The PDK used here is ASAP7 with modified .lib files: the timing, capacitance and power values were changed, while the .lef, .gds and wire RC files are unchanged. All results below are for the modified .lib, and differ from what the original PDK gives.

==> src/rtl/spi_regif_burst.sv <==
// SPI slave register-access port, oversampled on the system clock.
// Synchronises the SPI pins, decodes a 1+ADDR_W bit command word and then
// streams DATA_W bit data words to or from the register file, with optional
// address auto-increment, read prefetch and frame-error reporting.
module spi_regif_burst #(
  parameter int ADDR_W      = 7,
  parameter int DATA_W      = 8,
  parameter int CPOL        = 0,
  parameter int CPHA        = 1,
  parameter int SYNC_STAGES = 2,
  parameter int AUTO_INC    = 1
) (
  input  logic              clk,
  input  logic              rst_n,
  input  logic              sclk,
  input  logic              mosi,
  input  logic              cs,
  output logic              miso,
  output logic              miso_oe,
  output logic [ADDR_W-1:0] addr_reg,
  output logic [DATA_W-1:0] data_wr,
  output logic              wr_en,
  output logic              rd_en,
  input  logic [DATA_W-1:0] data_rd_i,
  output logic              frame_err
);

  localparam int CMD_W = ADDR_W + 1;
  localparam int RX_W  = (CMD_W > DATA_W) ? CMD_W : DATA_W;
  localparam int CNT_W = $clog2(RX_W + 1);

  typedef enum logic [1:0] {
    IDLE,
    CMD,
    WDATA,
    RDATA
  } state_t;

  state_t state;

  logic [SYNC_STAGES-1:0] sclk_sync;
  logic [SYNC_STAGES-1:0] mosi_sync;
  logic [SYNC_STAGES-1:0] cs_sync;
  logic                   sclk_d;
  logic                   cs_d;

  logic [CNT_W-1:0]  bit_cnt;
  logic [RX_W-1:0]   rx_shift;
  logic [DATA_W-1:0] tx_shift;
  logic              tx_armed;
  logic              ld_wait;
  logic              inc_pend;

  logic              sclk_s;
  logic              mosi_s;
  logic              cs_s;
  logic              sclk_rise;
  logic              sclk_fall;
  logic              lead_edge;
  logic              trail_edge;
  logic              sample_edge;
  logic              shift_edge;
  logic              cs_fall;
  logic [RX_W-1:0]   next_rx;
  logic              last_cmd_bit;
  logic              last_data_bit;

  assign sclk_s = sclk_sync[SYNC_STAGES-1];
  assign mosi_s = mosi_sync[SYNC_STAGES-1];
  assign cs_s   = cs_sync[SYNC_STAGES-1];

  assign sclk_rise   = sclk_s & ~sclk_d;
  assign sclk_fall   = ~sclk_s & sclk_d;
  assign lead_edge   = (CPOL != 0) ? sclk_fall : sclk_rise;
  assign trail_edge  = (CPOL != 0) ? sclk_rise : sclk_fall;
  assign sample_edge = (CPHA != 0) ? trail_edge : lead_edge;
  assign shift_edge  = (CPHA != 0) ? lead_edge : trail_edge;
  assign cs_fall     = ~cs_s & cs_d;

  assign next_rx       = {rx_shift[RX_W-2:0], mosi_s};
  assign last_cmd_bit  = (bit_cnt == CNT_W'(CMD_W - 1));
  assign last_data_bit = (bit_cnt == CNT_W'(DATA_W - 1));

  // The tx MSB is only presented once armed and only during a read frame.
  assign miso = (state == RDATA) & tx_armed & tx_shift[DATA_W-1];

  // Bring the asynchronous pins into the clk domain and keep one-clk-old copies for edge detection.
  always_ff @(posedge clk or negedge rst_n) begin
    if (!rst_n) begin
      sclk_sync <= '0;
      mosi_sync <= '0;
      cs_sync   <= '1;
      sclk_d    <= 1'b0;
      cs_d      <= 1'b1;
    end else begin
      sclk_sync <= {sclk_sync[SYNC_STAGES-2:0], sclk};
      mosi_sync <= {mosi_sync[SYNC_STAGES-2:0], mosi};
      cs_sync   <= {cs_sync[SYNC_STAGES-2:0], cs};
      sclk_d    <= sclk_s;
      cs_d      <= cs_s;
    end
  end

  // Frame FSM: command decode, write/read data words, strobes and abort handling.
  always_ff @(posedge clk or negedge rst_n) begin
    if (!rst_n) begin
      state     <= IDLE;
      bit_cnt   <= '0;
      rx_shift  <= '0;
      tx_shift  <= '0;
      tx_armed  <= 1'b0;
      ld_wait   <= 1'b0;
      inc_pend  <= 1'b0;
      addr_reg  <= '0;
      data_wr   <= '0;
      wr_en     <= 1'b0;
      rd_en     <= 1'b0;
      frame_err <= 1'b0;
      miso_oe   <= 1'b0;
    end else begin
      wr_en     <= 1'b0;
      rd_en     <= 1'b0;
      frame_err <= 1'b0;
      ld_wait   <= 1'b0;
      inc_pend  <= 1'b0;
      miso_oe   <= ~cs_s;
      if (inc_pend) begin
        addr_reg <= addr_reg + ADDR_W'(AUTO_INC);
      end
      if ((state != IDLE) && cs_s) begin
        state     <= IDLE;
        frame_err <= (bit_cnt != '0);
        bit_cnt   <= '0;
        rx_shift  <= '0;
        tx_shift  <= '0;
        tx_armed  <= 1'b0;
        addr_reg  <= '0;
      end else begin
        case (state)
          IDLE: begin
            if (cs_fall) begin
              state    <= CMD;
              bit_cnt  <= '0;
              rx_shift <= '0;
            end
          end
          CMD: begin
            if (sample_edge) begin
              if (last_cmd_bit) begin
                bit_cnt  <= '0;
                rx_shift <= '0;
                addr_reg <= next_rx[ADDR_W-1:0];
                if (next_rx[ADDR_W]) begin
                  state <= RDATA;
                  rd_en <= 1'b1;
                end else begin
                  state <= WDATA;
                end
              end else begin
                bit_cnt  <= bit_cnt + CNT_W'(1);
                rx_shift <= next_rx;
              end
            end
          end
          WDATA: begin
            if (sample_edge) begin
              if (last_data_bit) begin
                data_wr  <= next_rx[DATA_W-1:0];
                wr_en    <= 1'b1;
                inc_pend <= 1'b1;
                bit_cnt  <= '0;
                rx_shift <= '0;
              end else begin
                bit_cnt  <= bit_cnt + CNT_W'(1);
                rx_shift <= next_rx;
              end
            end
          end
          RDATA: begin
            ld_wait <= rd_en;
            if (ld_wait) begin
              tx_shift <= data_rd_i;
              tx_armed <= (CPHA == 0);
            end
            if (sample_edge) begin
              if (last_data_bit) begin
                bit_cnt  <= '0;
                addr_reg <= addr_reg + ADDR_W'(AUTO_INC);
                rd_en    <= 1'b1;
              end else begin
                bit_cnt <= bit_cnt + CNT_W'(1);
              end
            end else if (shift_edge) begin
              if (bit_cnt == '0) begin
                tx_armed <= 1'b1;
              end else begin
                tx_shift <= {tx_shift[DATA_W-2:0], 1'b0};
              end
            end
          end
          default: state <= IDLE;
        endcase
      end
    end
  end

endmodule

==> config.mk <==
export PLATFORM = asap7
export DESIGN_NAME = spi_regif_burst
export DESIGN_NICKNAME = d
export VERILOG_FILES = /design/src/rtl/spi_regif_burst.sv
export SDC_FILE = /design/constraint.sdc
export NUM_CORES = 1
export LEC_CHECK = 0
export ABC_AREA = 1
export BC_NLDM_LIB_FILES = /design/modified/asap7sc7p5t_AO_RVT_FF_nldm_211120.lib /design/modified/asap7sc7p5t_INVBUF_RVT_FF_nldm_220122.lib /design/modified/asap7sc7p5t_OA_RVT_FF_nldm_211120.lib /design/modified/asap7sc7p5t_SIMPLE_RVT_FF_nldm_211120.lib /design/modified/asap7sc7p5t_SEQ_RVT_FF_nldm_220123.lib
export BUFFER_PORTS_ARGS = -buffer_cell BUFx2_ASAP7_75t_R
export CAP_MARGIN = 10
export CORE_MARGIN = 1.2
export CORE_UTILIZATION = 40
export CORNER = BC
export DETAILED_ROUTE_END_ITERATION = 10
export GPL_ROUTABILITY_DRIVEN = 0
export PLACE_DENSITY = 0.59
export SETUP_SLACK_MARGIN = 10.0
export SLEW_MARGIN = 20
export SYNTH_ARGS = -nofsm -noshare
export SYNTH_HDL_FRONTEND = slang
export SYNTH_SLANG_ARGS = --single-unit
==> constraint.sdc <==
# times in ps, capacitances in fF
create_clock -name clk -period 207 [get_ports clk]
set_input_delay 31.05 -clock clk [delete_from_list [all_inputs] [get_ports clk]]
set_output_delay 31.05 -clock clk [all_outputs]
set_load 2 [all_outputs]
==> asap7_excerpts/config.mk <==
# Some lines of asap7/config.mk
# A value set with ?= is a default, which the design's own settings replace.
export DONT_USE_CELLS          = *x1p*_ASAP7* *xp*_ASAP7*
export DONT_USE_CELLS          += SDF* ICG*
export IO_PLACER_H             ?= M4
export IO_PLACER_V             ?= M5
export PLACE_DENSITY ?= 0.60
export MIN_ROUTING_LAYER       ?= M2
export MIN_CLK_ROUTING_LAYER   ?= M4
export MAX_ROUTING_LAYER       ?= M7
==> asap7_excerpts/tech.lef <==
# Some lines of asap7/lef/asap7_tech_1x_201209.lef
LAYER M1
  TYPE ROUTING ;
  DIRECTION VERTICAL ;
  PITCH 0.036 ;
  WIDTH 0.018 ;
END M1
LAYER M2
  TYPE ROUTING ;
  DIRECTION HORIZONTAL ;
  WIDTH 0.018 ;
  PITCH 0.045 0.036 ;
END M2
LAYER M3
  TYPE ROUTING ;
  DIRECTION VERTICAL ;
  PITCH 0.036 ;
  WIDTH 0.018 ;
END M3
LAYER M4
  TYPE ROUTING ;
  DIRECTION HORIZONTAL ;
  PITCH 0.048 ;
  WIDTH 0.024 ;
END M4
LAYER M5
  TYPE ROUTING ;
  DIRECTION VERTICAL ;
  PITCH 0.048 ;
  WIDTH 0.024 ;
END M5
LAYER M6
  TYPE ROUTING ;
  DIRECTION HORIZONTAL ;
  PITCH 0.064 ;
  WIDTH 0.032 ;
END M6
LAYER M7
  TYPE ROUTING ;
  DIRECTION VERTICAL ;
  PITCH 0.064 ;
  WIDTH 0.032 ;
  TYPE ROUTING ;
  DIRECTION VERTICAL ;
END M7
# Some lines of asap7/lef/asap7sc7p5t_28_R_1x_220121a.lef
SITE asap7sc7p5t
  CLASS CORE ;
  SIZE 0.054 BY 0.270 ;
END asap7sc7p5t
==> asap7_excerpts/setRC.tcl <==
# Some lines of asap7/setRC.tcl
# Resistance in kohm and capacitance in fF, per um of wire. Final timing uses extracted values instead.
set_layer_rc -layer M2 -resistance 4.62311E-02 -capacitance 1.84542E-01
set_layer_rc -layer M3 -resistance 3.63251E-02 -capacitance 1.53955E-01
set_layer_rc -layer M4 -resistance 2.03083E-02 -capacitance 1.89434E-01
set_layer_rc -layer M5 -resistance 1.93005E-02 -capacitance 1.71593E-01
set_layer_rc -layer M6 -resistance 1.18619E-02 -capacitance 1.76146E-01
set_layer_rc -layer M7 -resistance 1.25311E-02 -capacitance 1.47030E-01
set_wire_rc -signal -resistance 3.23151E-02 -capacitance 1.73323E-01
set_wire_rc -clock -resistance 5.13971E-02 -capacitance 1.44549E-01
==> asap7_excerpts/modified/cells.lib <==
/* Modified .lib (not the original ASAP7 values) */
/* Excerpt of the modified library that the flow read. It holds, for a selection of cell families,
   the type with the most total area after synthesis of the first run. It also covers part of the
   worst setup path after layout of the first run. Some of that path's arcs have their delay table,
   with only the index points near the path's slews and loads. Of an arc's conditions, only those
   that set its delay on the path are kept. The other tables are samples, cut to their first index
   points. Units and nominal conditions, the same in each file, are given once. Other cells,
   attributes and tables are omitted. */
/* /design/modified/asap7sc7p5t_AO_RVT_FF_nldm_211120.lib (modified) */
library (asap7sc7p5t_AO_RVT_FF_nldm_211120) {
  delay_model : table_lookup;
  capacitive_load_unit (1,ff);
  leakage_power_unit : "1pW";
  time_unit : "1ps";
  voltage_unit : "1V";
  input_threshold_pct_fall : 50;
  input_threshold_pct_rise : 50;
  nom_voltage : 0.77;
  output_threshold_pct_fall : 50;
  output_threshold_pct_rise : 50;
  slew_lower_threshold_pct_fall : 10;
  slew_lower_threshold_pct_rise : 10;
  slew_upper_threshold_pct_fall : 90;
  slew_upper_threshold_pct_rise : 90;
  lu_table_template (delay_template_7x7_x1) {
    variable_1 : input_net_transition;
    variable_2 : total_output_net_capacitance;
  }
  power_lut_template (power_template_7x7_x1) {
    variable_1 : input_transition_time;
    variable_2 : total_output_net_capacitance;
  }
  cell (AOI21x1_ASAP7_75t_R) {
    area : 0.11664;
    leakage_power () {
      value : 80.7926;
    }
    pin (Y) {
      direction : output;
      function : "(!A1 * !B) + (!A2 * !B)";
      timing () {
        related_pin : "B";
        timing_sense : negative_unate;
        timing_type : combinational;
        when : "(A1 * !A2)";
        cell_rise (delay_template_7x7_x1) {
          index_1 ("20, 40, 80");
          index_2 ("0.36, 0.72");
          values ( \
            "8.39703, 9.49877", \
            "10.7422, 12.1617", \
            "13.9315, 15.7941" \
          );
        }
      }
      internal_power () {
        related_pin : "B";
        when : "(!A1 * !A2)";
        rise_power (power_template_7x7_x1) {
          index_1 ("5, 10, 20");
          index_2 ("0.36, 0.72");
          values ( \
            "0.269584, 0.273553", \
            "0.265047, 0.267249", \
            "0.268571, 0.269358" \
          );
        }
      }
    }
    pin (A1) {
      direction : input;
      capacitance : 1.04142;
    }
    pin (A2) {
      direction : input;
      capacitance : 0.915407;
    }
    pin (B) {
      direction : input;
      capacitance : 1.04296;
    }
  }
}
/* /design/modified/asap7sc7p5t_INVBUF_RVT_FF_nldm_220122.lib (modified) */
library (asap7sc7p5t_INVBUF_RVT_FF_nldm_211120) {
  lu_table_template (delay_template_7x7_x1) {
    variable_1 : input_net_transition;
    variable_2 : total_output_net_capacitance;
  }
  cell (BUFx2_ASAP7_75t_R) {
    area : 0.0729;
    leakage_power () {
      value : 73.062;
    }
    pin (Y) {
      direction : output;
      function : "A";
      timing () {
        related_pin : "A";
        timing_sense : positive_unate;
        timing_type : combinational;
        cell_rise (delay_template_7x7_x1) {
          index_1 ("5, 10, 20");
          index_2 ("1.44, 2.88, 5.76");
          values ( \
            "8.9831, 10.6021, 13.4728", \
            "10.0625, 11.6773, 14.5498", \
            "11.9754, 13.5801, 16.4454" \
          );
        }
      }
    }
    pin (A) {
      direction : input;
      capacitance : 0.623205;
    }
  }
  cell (INVx1_ASAP7_75t_R) {
    area : 0.04374;
    leakage_power () {
      value : 54.7952;
    }
    pin (Y) {
      direction : output;
      function : "!A";
      timing () {
        related_pin : "A";
        timing_sense : negative_unate;
        timing_type : combinational;
        cell_rise (delay_template_7x7_x1) {
          index_1 ("5, 10");
          index_2 ("0.72, 1.44");
          values ( \
            "5.50842, 7.60293", \
            "7.07598, 9.38648" \
          );
        }
      }
    }
    pin (A) {
      direction : input;
      capacitance : 0.642693;
    }
  }
}
/* /design/modified/asap7sc7p5t_OA_RVT_FF_nldm_211120.lib (modified) */
library (asap7sc7p5t_OA_RVT_FF_nldm_211120) {
  lu_table_template (delay_template_7x7_x1) {
    variable_1 : input_net_transition;
    variable_2 : total_output_net_capacitance;
  }
  cell (OAI21x1_ASAP7_75t_R) {
    area : 0.11664;
    leakage_power () {
      value : 130.036;
    }
    pin (Y) {
      direction : output;
      function : "(!A1 * !A2) + (!B)";
      timing () {
        related_pin : "A1";
        timing_sense : negative_unate;
        timing_type : combinational;
        cell_rise (delay_template_7x7_x1) {
          index_1 ("5, 10, 20");
          index_2 ("0.72, 1.44, 2.88");
          values ( \
            "9.3014, 11.6388, 16.1613", \
            "11.138, 13.4388, 17.9751", \
            "14.2031, 17.0489, 21.9081" \
          );
        }
      }
    }
    pin (A1) {
      direction : input;
      capacitance : 1.1029;
    }
    pin (A2) {
      direction : input;
      capacitance : 0.960239;
    }
    pin (B) {
      direction : input;
      capacitance : 1.22721;
    }
  }
}
/* /design/modified/asap7sc7p5t_SIMPLE_RVT_FF_nldm_211120.lib (modified) */
library (asap7sc7p5t_SIMPLE_RVT_FF_nldm_250407) {
  lu_table_template (delay_template_7x7) {
    variable_1 : input_net_transition;
    variable_2 : total_output_net_capacitance;
  }
  power_lut_template (power_template_7x7) {
    variable_1 : input_transition_time;
    variable_2 : total_output_net_capacitance;
  }
  cell (AND2x2_ASAP7_75t_R) {
    area : 0.08748;
    cell_leakage_power : 74.9394;
    leakage_power () {
      value : 74.9394;
    }
    pin (Y) {
      direction : output;
      function : "(A * B)";
    }
    pin (A) {
      direction : input;
      capacitance : 0.503319;
    }
    pin (B) {
      direction : input;
      capacitance : 0.51354;
    }
  }
  cell (AND2x4_ASAP7_75t_R) {
    area : 0.1458;
    pin (Y) {
      direction : output;
      function : "(A * B)";
      timing () {
        related_pin : "A";
        timing_sense : positive_unate;
        timing_type : combinational;
        cell_rise (delay_template_7x7) {
          index_1 ("10, 20");
          index_2 ("2.88, 5.76, 11.52");
          values ( \
            "14.5284, 16.9275, 21.0695", \
            "16.162, 18.5751, 22.747" \
          );
        }
      }
    }
    pin (A) {
      direction : input;
      capacitance : 1.00418;
    }
    pin (B) {
      direction : input;
      capacitance : 0.967697;
    }
  }
  cell (NAND2x1_ASAP7_75t_R) {
    area : 0.08748;
    cell_leakage_power : 104.423;
    leakage_power () {
      value : 104.423;
    }
    pin (Y) {
      direction : output;
      function : "(!A) + (!B)";
    }
    pin (A) {
      direction : input;
      capacitance : 0.927923;
    }
    pin (B) {
      direction : input;
      capacitance : 0.929273;
    }
  }
  cell (NAND2x2_ASAP7_75t_R) {
    area : 0.1458;
    pin (Y) {
      direction : output;
      function : "(!A) + (!B)";
      timing () {
        related_pin : "B";
        timing_sense : negative_unate;
        timing_type : combinational;
        cell_fall (delay_template_7x7) {
          index_1 ("5, 10");
          index_2 ("1.44, 2.88");
          values ( \
            "4.98803, 6.47114", \
            "6.08332, 7.86024" \
          );
        }
      }
    }
    pin (A) {
      direction : input;
      capacitance : 1.80522;
    }
    pin (B) {
      direction : input;
      capacitance : 1.91071;
    }
  }
  cell (NOR2x1_ASAP7_75t_R) {
    area : 0.08748;
    cell_leakage_power : 39.9094;
    leakage_power () {
      value : 39.9094;
    }
    pin (Y) {
      direction : output;
      function : "(!A * !B)";
      internal_power () {
        related_pin : "B";
        rise_power (power_template_7x7) {
          index_1 ("5, 10, 20");
          index_2 ("0.72, 1.44, 2.88");
          values ( \
            "0.466222, 0.476996, 0.485662", \
            "0.454242, 0.463178, 0.474953", \
            "0.452126, 0.456659, 0.464169" \
          );
        }
      }
    }
    pin (A) {
      direction : input;
      capacitance : 0.762608;
    }
    pin (B) {
      direction : input;
      capacitance : 0.772933;
    }
  }
  cell (NOR2x2_ASAP7_75t_R) {
    area : 0.1458;
    pin (Y) {
      direction : output;
      function : "(!A * !B)";
      timing () {
        related_pin : "A";
        timing_sense : negative_unate;
        timing_type : combinational;
        cell_rise (delay_template_7x7) {
          index_1 ("20, 40, 80");
          index_2 ("1.44, 2.88");
          values ( \
            "11.1167, 13.8853", \
            "13.5327, 16.9361", \
            "16.4026, 20.9325" \
          );
        }
      }
      timing () {
        related_pin : "B";
        timing_sense : negative_unate;
        timing_type : combinational;
        cell_rise (delay_template_7x7) {
          index_1 ("20, 40, 80");
          index_2 ("11.52, 23.04, 46.08");
          values ( \
            "27.9328, 45.2108, 79.6281", \
            "35.1626, 52.7082, 87.0008", \
            "45.5803, 67.0819, 102.204" \
          );
        }
      }
    }
    pin (A) {
      direction : input;
      capacitance : 1.47582;
    }
    pin (B) {
      direction : input;
      capacitance : 1.55861;
    }
  }
  cell (OR2x2_ASAP7_75t_R) {
    area : 0.08748;
    pin (Y) {
      direction : output;
      function : "(A) + (B)";
      timing () {
        related_pin : "B";
        timing_sense : positive_unate;
        timing_type : combinational;
        cell_fall (delay_template_7x7) {
          index_1 ("5, 10, 20");
          index_2 ("2.88, 5.76, 11.52, 23.04");
          values ( \
            "13.6308, 16.6251, 21.8928, 31.8459", \
            "14.7221, 17.7148, 22.984, 32.9433", \
            "16.9234, 19.923, 25.2028, 35.1577" \
          );
        }
      }
    }
    pin (A) {
      direction : input;
      capacitance : 0.614307;
    }
    pin (B) {
      direction : input;
      capacitance : 0.612085;
    }
  }
  cell (OR4x1_ASAP7_75t_R) {
    area : 0.10206;
    cell_leakage_power : 89.46;
    leakage_power () {
      value : 89.46;
    }
    pin (Y) {
      direction : output;
      function : "(A) + (B) + (C) + (D)";
    }
    pin (A) {
      direction : input;
      capacitance : 0.702915;
    }
    pin (B) {
      direction : input;
      capacitance : 0.6566;
    }
    pin (C) {
      direction : input;
      capacitance : 0.655197;
    }
    pin (D) {
      direction : input;
      capacitance : 0.674574;
    }
  }
  cell (TIEHIx1_ASAP7_75t_R) {
    area : 0.04374;
    cell_leakage_power : 0.968628;
    leakage_power () {
      value : 0.968628;
    }
    pin (H) {
      direction : output;
      function : "1";
    }
  }
  cell (XOR2x2_ASAP7_75t_R) {
    area : 0.16038;
    cell_leakage_power : 222.385;
    leakage_power () {
      value : 222.385;
    }
    pin (Y) {
      direction : output;
      function : "(A * !B) + (!A * B)";
      timing () {
        related_pin : "A";
        timing_sense : non_unate;
        timing_type : combinational;
        cell_rise (delay_template_7x7) {
          index_1 ("5, 10, 20");
          index_2 ("1.44, 2.88, 5.76");
          values ( \
            "18.0726, 20.0952, 23.5384", \
            "19.2206, 21.2465, 24.6889", \
            "21.2171, 23.2447, 26.6893" \
          );
        }
      }
    }
    pin (A) {
      direction : input;
      capacitance : 0.985868;
    }
    pin (B) {
      direction : input;
      capacitance : 1.07092;
    }
  }
}
/* /design/modified/asap7sc7p5t_SEQ_RVT_FF_nldm_220123.lib (modified) */
library (asap7sc7p5t_SEQ_RVT_FF_nldm_220123) {
  lu_table_template (delay_template_7x7) {
    variable_1 : input_net_transition;
    variable_2 : total_output_net_capacitance;
  }
  power_lut_template (passive_power_template_7x1) {
    variable_1 : input_transition_time;
  }
  cell (DFFASRHQNx1_ASAP7_75t_R) {
    area : 0.37908;
    leakage_power () {
      value : 171.604;
    }
    pin (QN) {
      direction : output;
      function : "IQN";
      timing () {
        related_pin : "CLK";
        timing_sense : non_unate;
        timing_type : rising_edge;
        cell_fall (delay_template_7x7) {
          index_1 ("20, 40, 80");
          index_2 ("2.88, 5.76");
          values ( \
            "38.8353, 46.1548", \
            "41.9799, 49.3053", \
            "46.1689, 53.4909" \
          );
        }
      }
    }
    pin (CLK) {
      direction : input;
      capacitance : 0.508184;
      internal_power () {
        when : "(!D * !RESETN * !SETN * !QN)";
        rise_power (passive_power_template_7x1) {
          index_1 ("5, 10");
          values ( \
            "0.257565, 0.253838" \
          );
        }
      }
    }
    pin (D) {
      direction : input;
      capacitance : 0.629663;
    }
    pin (RESETN) {
      direction : input;
      capacitance : 0.810938;
    }
    pin (SETN) {
      direction : input;
      capacitance : 1.1761;
    }
    ff (IQN,IQNN) {
      clear : "!SETN";
      clocked_on : "CLK";
      next_state : "!D";
      preset : "!RESETN";
    }
  }
}
The following results are with the modified .lib, not the original.
; ---- After elaboration in Yosys (flattened, before gate mapping)
; Index checks and enable logic that the tools add are counted.
[classes]
eq_ne = 9
shifts = 0
magnitude_cmp = 0
n_div = 0
n_mux = 47
n_reduce_logical = 14
multipliers = 0
n_bitwise = 9
n_addsub = 2
[ops]
columns = cell, count
row1 = 2-to-1 mux 7 bit, 10
row2 = 2-to-1 mux 8 bit, 6
row3 = case mux 7 bit (2 select lines), 2
row4 = 2-to-1 mux 1 bit, 18
row5 = 2-to-1 mux 4 bit, 4
row6 = != test 3 bit (second input constant), 3
row7 = 2-to-1 mux 2 bit, 4
row8 = case mux 4 bit (2 select lines), 1
row9 = AND reduction 4 bit, 2
row10 = adder 7 x 1 -> 7 bit (second input constant), 1
row11 = != test 3 x 1 -> 1 bit (second input constant), 2
row12 = nonzero test 3 bit, 2
row13 = bitwise AND 1 bit, 5
row14 = adder 4 x 1 -> 4 bit (second input constant), 1
row15 = == test 2 bit (second input constant), 2
row16 = == test 4 x 3 -> 1 bit (second input constant), 1
row17 = logical NOT 4 bit, 1
row18 = inverter 1 bit, 4
row19 = case mux 2 bit (2 select lines), 1
row20 = nonzero test 2 bit, 2
row21 = nonzero test 4 bit, 1
row22 = AND reduction 3 bit, 1
row23 = OR reduction 3 bit, 1
row24 = == test 2 x 1 -> 1 bit (second input constant), 1
row25 = other kinds (5), 5
[totals]
input_bits = 13
mem_bits_rw = 0
out_inout_bits = 20
word_cells = 98
reg_bits = 50
latch_bits = 0
memories = 0
mem_bits_ro = 0

; ---- Logic depth before layout (Yosys ltp)
; Gate-level depths: netlist of the first run.
[depth]
ltp_word = 6
depth_mapped = 9
depth_no_buf = 8

; ---- Worst setup path before layout of the first run
; No wires, ideal clock.
[synth_timing]
kind = reg2reg
startpoint = register bit_cnt[0]
endpoint = register data_wr[5]
path_buffers = 2
path_slack_ps = 57.4
arrival_time_ps = 138.3
synth_period_minus_slack_ps = 149.6
path_stages_with_launch = 10
required_ps = 195.7
setup_ps = 11.3
cell_sequence = DFFASRHQNx1 > NOR2x2 > AND2x4 > NAND2x2 > OR2x2 > BUFx6f > NOR2x2 > BUFx6f > NOR2x2 > AOI21x1
[synth_via]
elab_chain_cells = 2
[synth_lines]
columns = element, line
row1 = "start, declared", 47  ; logic [CNT_W-1:0] bit_cnt;
row2 = "start signal, assigned", 160  ; bit_cnt <= bit_cnt + CNT_W'(1);
row3 = "start signal, assigned", 174  ; bit_cnt <= bit_cnt + CNT_W'(1);
row4 = "start signal, assigned", 191  ; bit_cnt <= bit_cnt + CNT_W'(1);
row5 = == test 4 x 3 -> 1 bit, 82  ; assign last_data_bit = (bit_cnt == CNT_W'(DATA_W - 1));
row6 = AND reduction 4 bit (no source line), --
row7 = "end signal, assigned", 168  ; data_wr <= next_rx[DATA_W-1:0];
row8 = "end, declared", 21  ; output logic [DATA_W-1:0] data_wr,
; Every way passes these cells.
; A chain may end at the register's enable or synchronous reset.

; ---- Final worst setup path of the first run
[layout_timing]
startpoint = register bit_cnt[0]
endpoint = register data_wr[7]
; Same word-level chain as after synthesis.

; ---- The excerpt's cells in the synthesized netlist of the first run
[synth_cells_by_type]
columns = cell, count, total_area_um2
row1 = DFFASRHQNx1, 50, 18.954
row2 = AOI21x1, 47, 5.482
row3 = NOR2x1, 42, 3.674
row4 = INVx1, 49, 2.143
row5 = NAND2x1, 12, 1.050
row6 = OAI21x1, 8, 0.933
row7 = OR4x1, 8, 0.816
row8 = AND2x2, 9, 0.787
row9 = XOR2x2, 4, 0.642
row10 = NOR2x2, 4, 0.583
row11 = OR2x2, 4, 0.350
row12 = AND2x4, 2, 0.292
row13 = BUFx2, 4, 0.292
row14 = NAND2x2, 2, 0.292
row15 = TIEHIx1, 1, 0.044
row16 = other types (16), 53, 5.905
row17 = total, 299, 42.238

; ---- Worst setup path after layout of the first run, arc by arc
; Extracted parasitics: loads include the wires, and delays are computed at the effective capacitance, not at the whole load.
[layout_path_start]
kind = reg2reg
launch_clock_arrival_ps = 29.0
[layout_arcs]
columns = cell, pins, edge_in_out, input_wire_delay_ps, in_slew_ps, load_fF, arc_delay_ps, t_out_ps
row1 = DFFASRHQNx1, CLK->QN, rise->fall, 0.0, 22.7, 3.37, 40.4, 69.4
row2 = NOR2x2, A->Y, fall->rise, 0.2, 22.7, 2.44, 13.4, 82.9
row3 = AND2x4, A->Y, rise->rise, 0.2, 16.5, 3.12, 15.7, 98.8
row4 = NAND2x2, B->Y, rise->fall, 0.2, 8.4, 1.55, 5.9, 104.9
row5 = OR2x2, B->Y, fall->fall, 0.1, 9.0, 11.00, 19.8, 124.7
row6 = NOR2x2, B->Y, fall->rise, 4.6, 29.1, 16.78, 38.3, 167.5
row7 = NOR2x1, B->Y, rise->fall, 1.6, 66.3, 1.17, 18.2, 187.4
row8 = AOI21x1, B->Y, fall->rise, 0.1, 21.8, 0.68, 9.6, 197.1
[layout_capture]
arrival_time_ps = 197.1
required_ps = 225.4
path_slack_ps = 28.2

The following results are with the modified .lib, not the original.
==> out/qor.yml, run 1 <==
grt_usage_pct: 5.759
timing.setup.tns_ps: 0
path_class: "flip-flop to flip-flop"
htree_levels: 2
cap_violations: 0
first_pass_iters: 2
gr-total-overflow: 0
grt_pass1_wl_um: 1229
sw_frac_of_total_pct: 52.95
synth_cells: 299
rsz0062_at_grt: "false"
synth_area_leaders: "DFFASRHQNx1, AOI21x1, NOR2x1, INVx1, AO21x1"
clock_skew_ps: 3.578
yosysUniqueCellTypes: 31
antenna_cells: 0
rr_worst_depth: 7
reg_top3: "data_wr: 8 flops, tx_shift: 8 flops"
post-synth-top-area-cell: "DFFASRHQNx1"
fin_crit_ps: 178.8
hold_path.startpoint: "mosi"
outcome: "finished clean"
combPwrFrac_pct: 46.6
drt_iter0_markers: 34
regToRegStartpoint: "bit_cnt[0]$_DFFE_PN0P_"
syn-cell-area_um2: 42.24
die_w_um: 12.68
clock_power_share_pct: 19.9
ys_seq_area_share_pct: 44.87
clock-root-buffer: "BUFx2"
max_slew_margin_pct: 67.68
vias_per_cell: 6.069
p_leak_uw: 0.02388
cts.repair.resized: 0
cts_sinks: 50
hold_viol_final: 0
crit_start: "bit_cnt[0]$_DFFE_PN0P_"
nNetsFinal: 400
clk_latency_ps: 30
grt_max_degree: 38
cts_tree: "done"
seqPwrFrac_pct: 33.5
routedWlPerCell_um: 1.602
ff2ff_setup_slack_ps: 28
die_y_um: 12.68
ant_nets: 0
yosysWarningCount: 1
critPathMaxFanout: 17
power_uw: 755.4
fillCellCount: 584
layout_common_cells: "DFFASRHQNx1, TIEHIx1, INVx1, AOI21x1"
clock_path_buffers: 2
start_util_pct: 41.43
setup_viol: 0
fin_crit_sh_pct: 86.36
dp_hpwl_um: 552.6
fp.dieArea_um2: 160.7
dp.cells: 451
required_ps: 225
cts_buffers: 5
first_global_vias: 2606
pwr_density_cell_nw_per_um2: 15310
drv_slew: 0
power_switching_uw: 400.0
io_pins: 33
cp-start-kind: "flip-flop"
worst_pin_slew_ps: 103.4
min_path_cells: 2
ys_ff_latch: 50
area_growth_pct: 16.85
ir_drop_mv: 5.027
clkTransAtPathRegs_ps: 25
stdcell_count: 462
rows: 37
hold_path.class: "input port to flip-flop"
drc_errors: 0
drive_gt1_share_pct: 21.65
fmax_mhz: 5594
p_int_uw: 355.4
portBuffers: 32
synth_top_area_share_pct: 44.87
syn_area_per_cell_um2: 0.1413
crit_arrival_ps: 197
core_um2: 102.0
dr_total_vias: 2804
drt-total-wl_um: 740
cp-end-kind: "flip-flop"
logic make-up (layout without fill, tap and decap cells):
kind of cell,count (synthesis),in the layout,share of synthesized area [%]
xor gates and xnor gates,6,6,2.278
DFF,50,50,44.87
AOI/OAI and AO/OA,86,86,23.65
and+or+nand+nor,94,94,21.47
buffers and inverters,62,102,7.629
other,1,50,0.1036
power groups by stage:
stage | clock network, uW | registers, uW | logic [uW]
2_1_floorplan | 0 | 243 | 311
3_3_place_gp | 0 | 259 | 350
3_5_place_dp | 0 | 259 | 353
4_1_cts | 154 | 253 | 354
5_1_grt | 164 | 256 | 374
6_report | 151 | 253 | 352
path summary, 6_finish.rpt:
check | endpoint
max in group asynchronous | cs_d$_DFF_PN1_
worst min register to register | sclk_sync[1]$_DFF_PN0_
worst min-delay path | mosi_sync[0]$_DFF_PN0_
min in group asynchronous | sclk_sync[0]$_DFF_PN0_
worst max-delay path | data_wr[7]$_DFFE_PN0P_
worst max register to register | data_wr[7]$_DFFE_PN0P_
final cells by class:
type	count	area [um^2]	share of cell area (%)
Sequential cell	50	18.95	38.40
Timing Repair Buffer	40	2.989	6.056
Clock buffer	7	0.5103	1.034
Clock inverter	1	0.07290	0.1477
Multi-Input combinational cell	186	20.02	40.56
Inverter	54	2.464	4.993
Tie cell	50	2.187	4.431
Tap cell	74	2.158	4.372
routing by layer:
metal  GRT usage (%)  vias to the layer above  routed length, um
M1                 -                     1092                  -
M2             13.69                     1590                313
M3             11.55                       96                367
M4             1.441                       26                 43
M5             1.409                        0                 16
M6                 0                        0                  0
M7                 0                        -                  0
Yosys cell counts, drive strengths merged:
| cell type | number |
|---|---|
| XNOR2 | 2 |
| AOI22 | 1 |
| INV | 54 |
| AOI21 | 47 |
| DFFASRHQN | 50 |
| OR2 | 5 |
| OAI22 | 1 |
| AND3 | 6 |
| BUF | 8 |
| OR4 | 8 |
| NOR2 | 46 |
| OAI21 | 8 |
| AO32 | 1 |
| NAND2 | 14 |
| OA21 | 1 |
| NAND3 | 3 |
| XOR2 | 4 |
| AND4 | 1 |
| AND2 | 11 |
| TIEHI | 1 |
| AO31 | 2 |
| AO21 | 18 |
| AO221 | 7 |
stage by stage:
stage               utilization (%)  worst slack [ps]  instance area, um^2  hold WS [ps]
finish                        48.41             28.24                49.35         5.674
global route                  48.41             22.94                49.35         4.044
CTS                           48.41             31.32                49.35         5.751
detailed placement            47.62             34.98                48.55         24.89
global placement              47.62             38.11                48.55         24.72
floorplan                         -             57.37                44.38         11.45
worst max-delay path: stages (launching register included):
cell	delay (ps)
DFFASRHQNx1	40
NOR2x2	13
AND2x4	16
NAND2x2	6
OR2x2	20
NOR2x2	38
NOR2x1	18
AOI21x1	10
what timing repair did:
action	in CTS	in global routing
setup endpoints to repair	0	0
endpoints found under the hold margin	3	0
setup buffers	0	0
hold buffers	3	0
(Power assumes the default switching activity.)
==> inputs of run 2 (changes only) <==
--- a/config.mk
+++ b/config.mk
@@ -9,7 +9,6 @@
 export BC_NLDM_LIB_FILES = /design/modified/asap7sc7p5t_AO_RVT_FF_nldm_211120.lib /design/modified/asap7sc7p5t_INVBUF_RVT_FF_nldm_220122.lib /design/modified/asap7sc7p5t_OA_RVT_FF_nldm_211120.lib /design/modified/asap7sc7p5t_SIMPLE_RVT_FF_nldm_211120.lib /design/modified/asap7sc7p5t_SEQ_RVT_FF_nldm_220123.lib
 export BUFFER_PORTS_ARGS = -buffer_cell BUFx2_ASAP7_75t_R
 export CAP_MARGIN = 10
-export CORE_MARGIN = 1.2
 export CORE_UTILIZATION = 40
 export CORNER = BC
 export DETAILED_ROUTE_END_ITERATION = 10
The following results are with the modified .lib, not the original.
==> out/qor.yml, run 2 (synthesized netlist as in run 1, its figures left out) <==
reg_top3: "data_wr: 8 flops, tx_shift: 8 flops"
worst_slack_ps: 30.70
m2Wirelength_um: 316
crit_arrival_ps: 196
path_delay_family: "simple AND/OR/NAND/NOR gates"
grt_pass1_wl_um: 1241
drt-total-wl_um: 746
outcome: "finished clean"
cts_tree: "done"
layout_common_cells: "DFFASRHQNx1, TIEHIx1, INVx1, AOI21x1, NOR2x1"
path_buf_inv: 0
vias_per_cell: 6.000
grt_max_degree: 37
worstPathCellList: "NOR2x2, AND2x4, NAND2x2, OR2x2, NOR2x2, NOR2x1, AOI21x1"
antenna_cells: 0
use_m2_pct: 14.55
regToRegStartpoint: "bit_cnt[0]$_DFFE_PN0P_"
r2r-end: "data_wr[0]$_DFFE_PN0P_"
gr-total-overflow: 0
dr_total_vias: 2772
clock_path_buffers: 2
cts_buffers: 5
cap_violations: 0
utilization_pct: 48.63
hold_path.class: "input port to flip-flop"
cts.repair.resized: 0
ff2ff_setup_slack_ps: 31
clock-root-buffer: "BUFx2"
grt_usage_pct: 6.278
fp.dieArea_um2: 150.7
core_um2: 102.0
cp_slowest_stage_delay_ps: 41
m4_length_um: 34
fin_crit_sh_pct: 85.17
cp-end-kind: "flip-flop"
start_util_pct: 41.43
drive_gt1_share_pct: 21.65
io_pins: 33
max_slew_margin_pct: 71.34
portBuffers: 32
use_m4_pct: 1.542
hold_viol_final: 0
rows: 37
rsz0062_at_grt: "false"
ant_nets: 0
path_class: "flip-flop to flip-flop"
grt.busiest_layer: "M2"
worst_pin_slew_ps: 91.71
holdWs_ps: 5.072
fmax_mhz: 5672
routedWlPerCell_um: 1.615
htree_levels: 2
die_w_um: 12.28
timing.setup.tns_ps: 0
setup_viol: 0
p_leak_uw: 0.02411
place_ws_ps: 34.83
fillCellCount: 573
fin_crit_ps: 176.3
cp-start-kind: "flip-flop"
clock_skew_ps: 4.032
area_growth_pct: 17.40
pwr_density_cell_nw_per_um2: 15800
min_path_cells: 2
crit_top_cell: "NOR2x2"
min_to: "cs_sync[0]$_DFF_PN1_"
required_ps: 227
first_global_vias: 2672
hold_path.startpoint: "cs"
drc_errors: 0
drv_slew: 0
dp_hpwl_um: 553.6
drt_iter0_markers: 60
critPathMaxFanout: 17
use_m3_pct: 12.83
cpMaxStageDelayCell: "DFFASRHQNx1"
clkTransAtPathRegs_ps: 26
first_pass_iters: 2
die_y_um: 12.28
rr_worst_depth: 7
clk_latency_ps: 31
ir_drop_mv: 5.800
cts_sinks: 50
nNetsFinal: 400
dr_wl_m3_um: 370
run 2: what timing repair did:
item	CTS	global route
hold buffers	3	0
setup endpoints to repair	0	0
hold endpoints to repair	3	0
setup buffers	0	0
run 2: worst max path at each step:
stage	cells past startpoint	slack, ps	start	endpoint
2_1_floorplan	9	57	bit_cnt[0]$_DFFE_PN0P_	data_wr[5]$_DFFE_PN0P_
3_3_place_gp	7	38	bit_cnt[0]$_DFFE_PN0P_	data_wr[3]$_DFFE_PN0P_
3_5_place_dp	7	35	bit_cnt[0]$_DFFE_PN0P_	data_wr[0]$_DFFE_PN0P_
4_1_cts	7	31	bit_cnt[0]$_DFFE_PN0P_	data_wr[0]$_DFFE_PN0P_
5_1_grt	7	23	bit_cnt[0]$_DFFE_PN0P_	data_wr[0]$_DFFE_PN0P_
6_report	7	31	bit_cnt[0]$_DFFE_PN0P_	data_wr[0]$_DFFE_PN0P_
run 2: power breakdown:
part | leakage (uW) | internal (uW) | switching [uW]
clock | 0.000575 | 55.2 | 124
combinational | 0.0189 | 115 | 236
sequential | 0.00466 | 208 | 46.1
total | 0.0241 | 378 | 406
run 2: final cells by class:
class | count | area [um^2] | share of cell area [%]
clock buffers | 7 | 0.7144 | 1.441
clock inverters | 1 | 0.1021 | 0.2058
inverters | 54 | 2.464 | 4.969
multi-input cells | 186 | 20.02 | 40.37
flip-flops and latches | 50 | 18.95 | 38.22
well taps | 74 | 2.158 | 4.352
tie cells | 50 | 2.187 | 4.410
repair buffers | 40 | 2.989 | 6.028
run 2: metal layers:
metal / share of wire (%) / up-vias
M1: - / 1092
M2: 42 / 1565
M3: 50 / 89
M4: 4.6 / 26
M5: 3.2 / 0
M6: 0 / 0
M7: 0 / -
run 2: stage by stage:
step,std cells,cell area (um^2),total power [uW]
finish,462,49.59,783.6
global route,462,49.59,818.7
CTS,462,49.59,787.8
detailed placement,451,48.55,610.3
global placement,451,48.55,609.1
floorplan,348,44.38,553.9
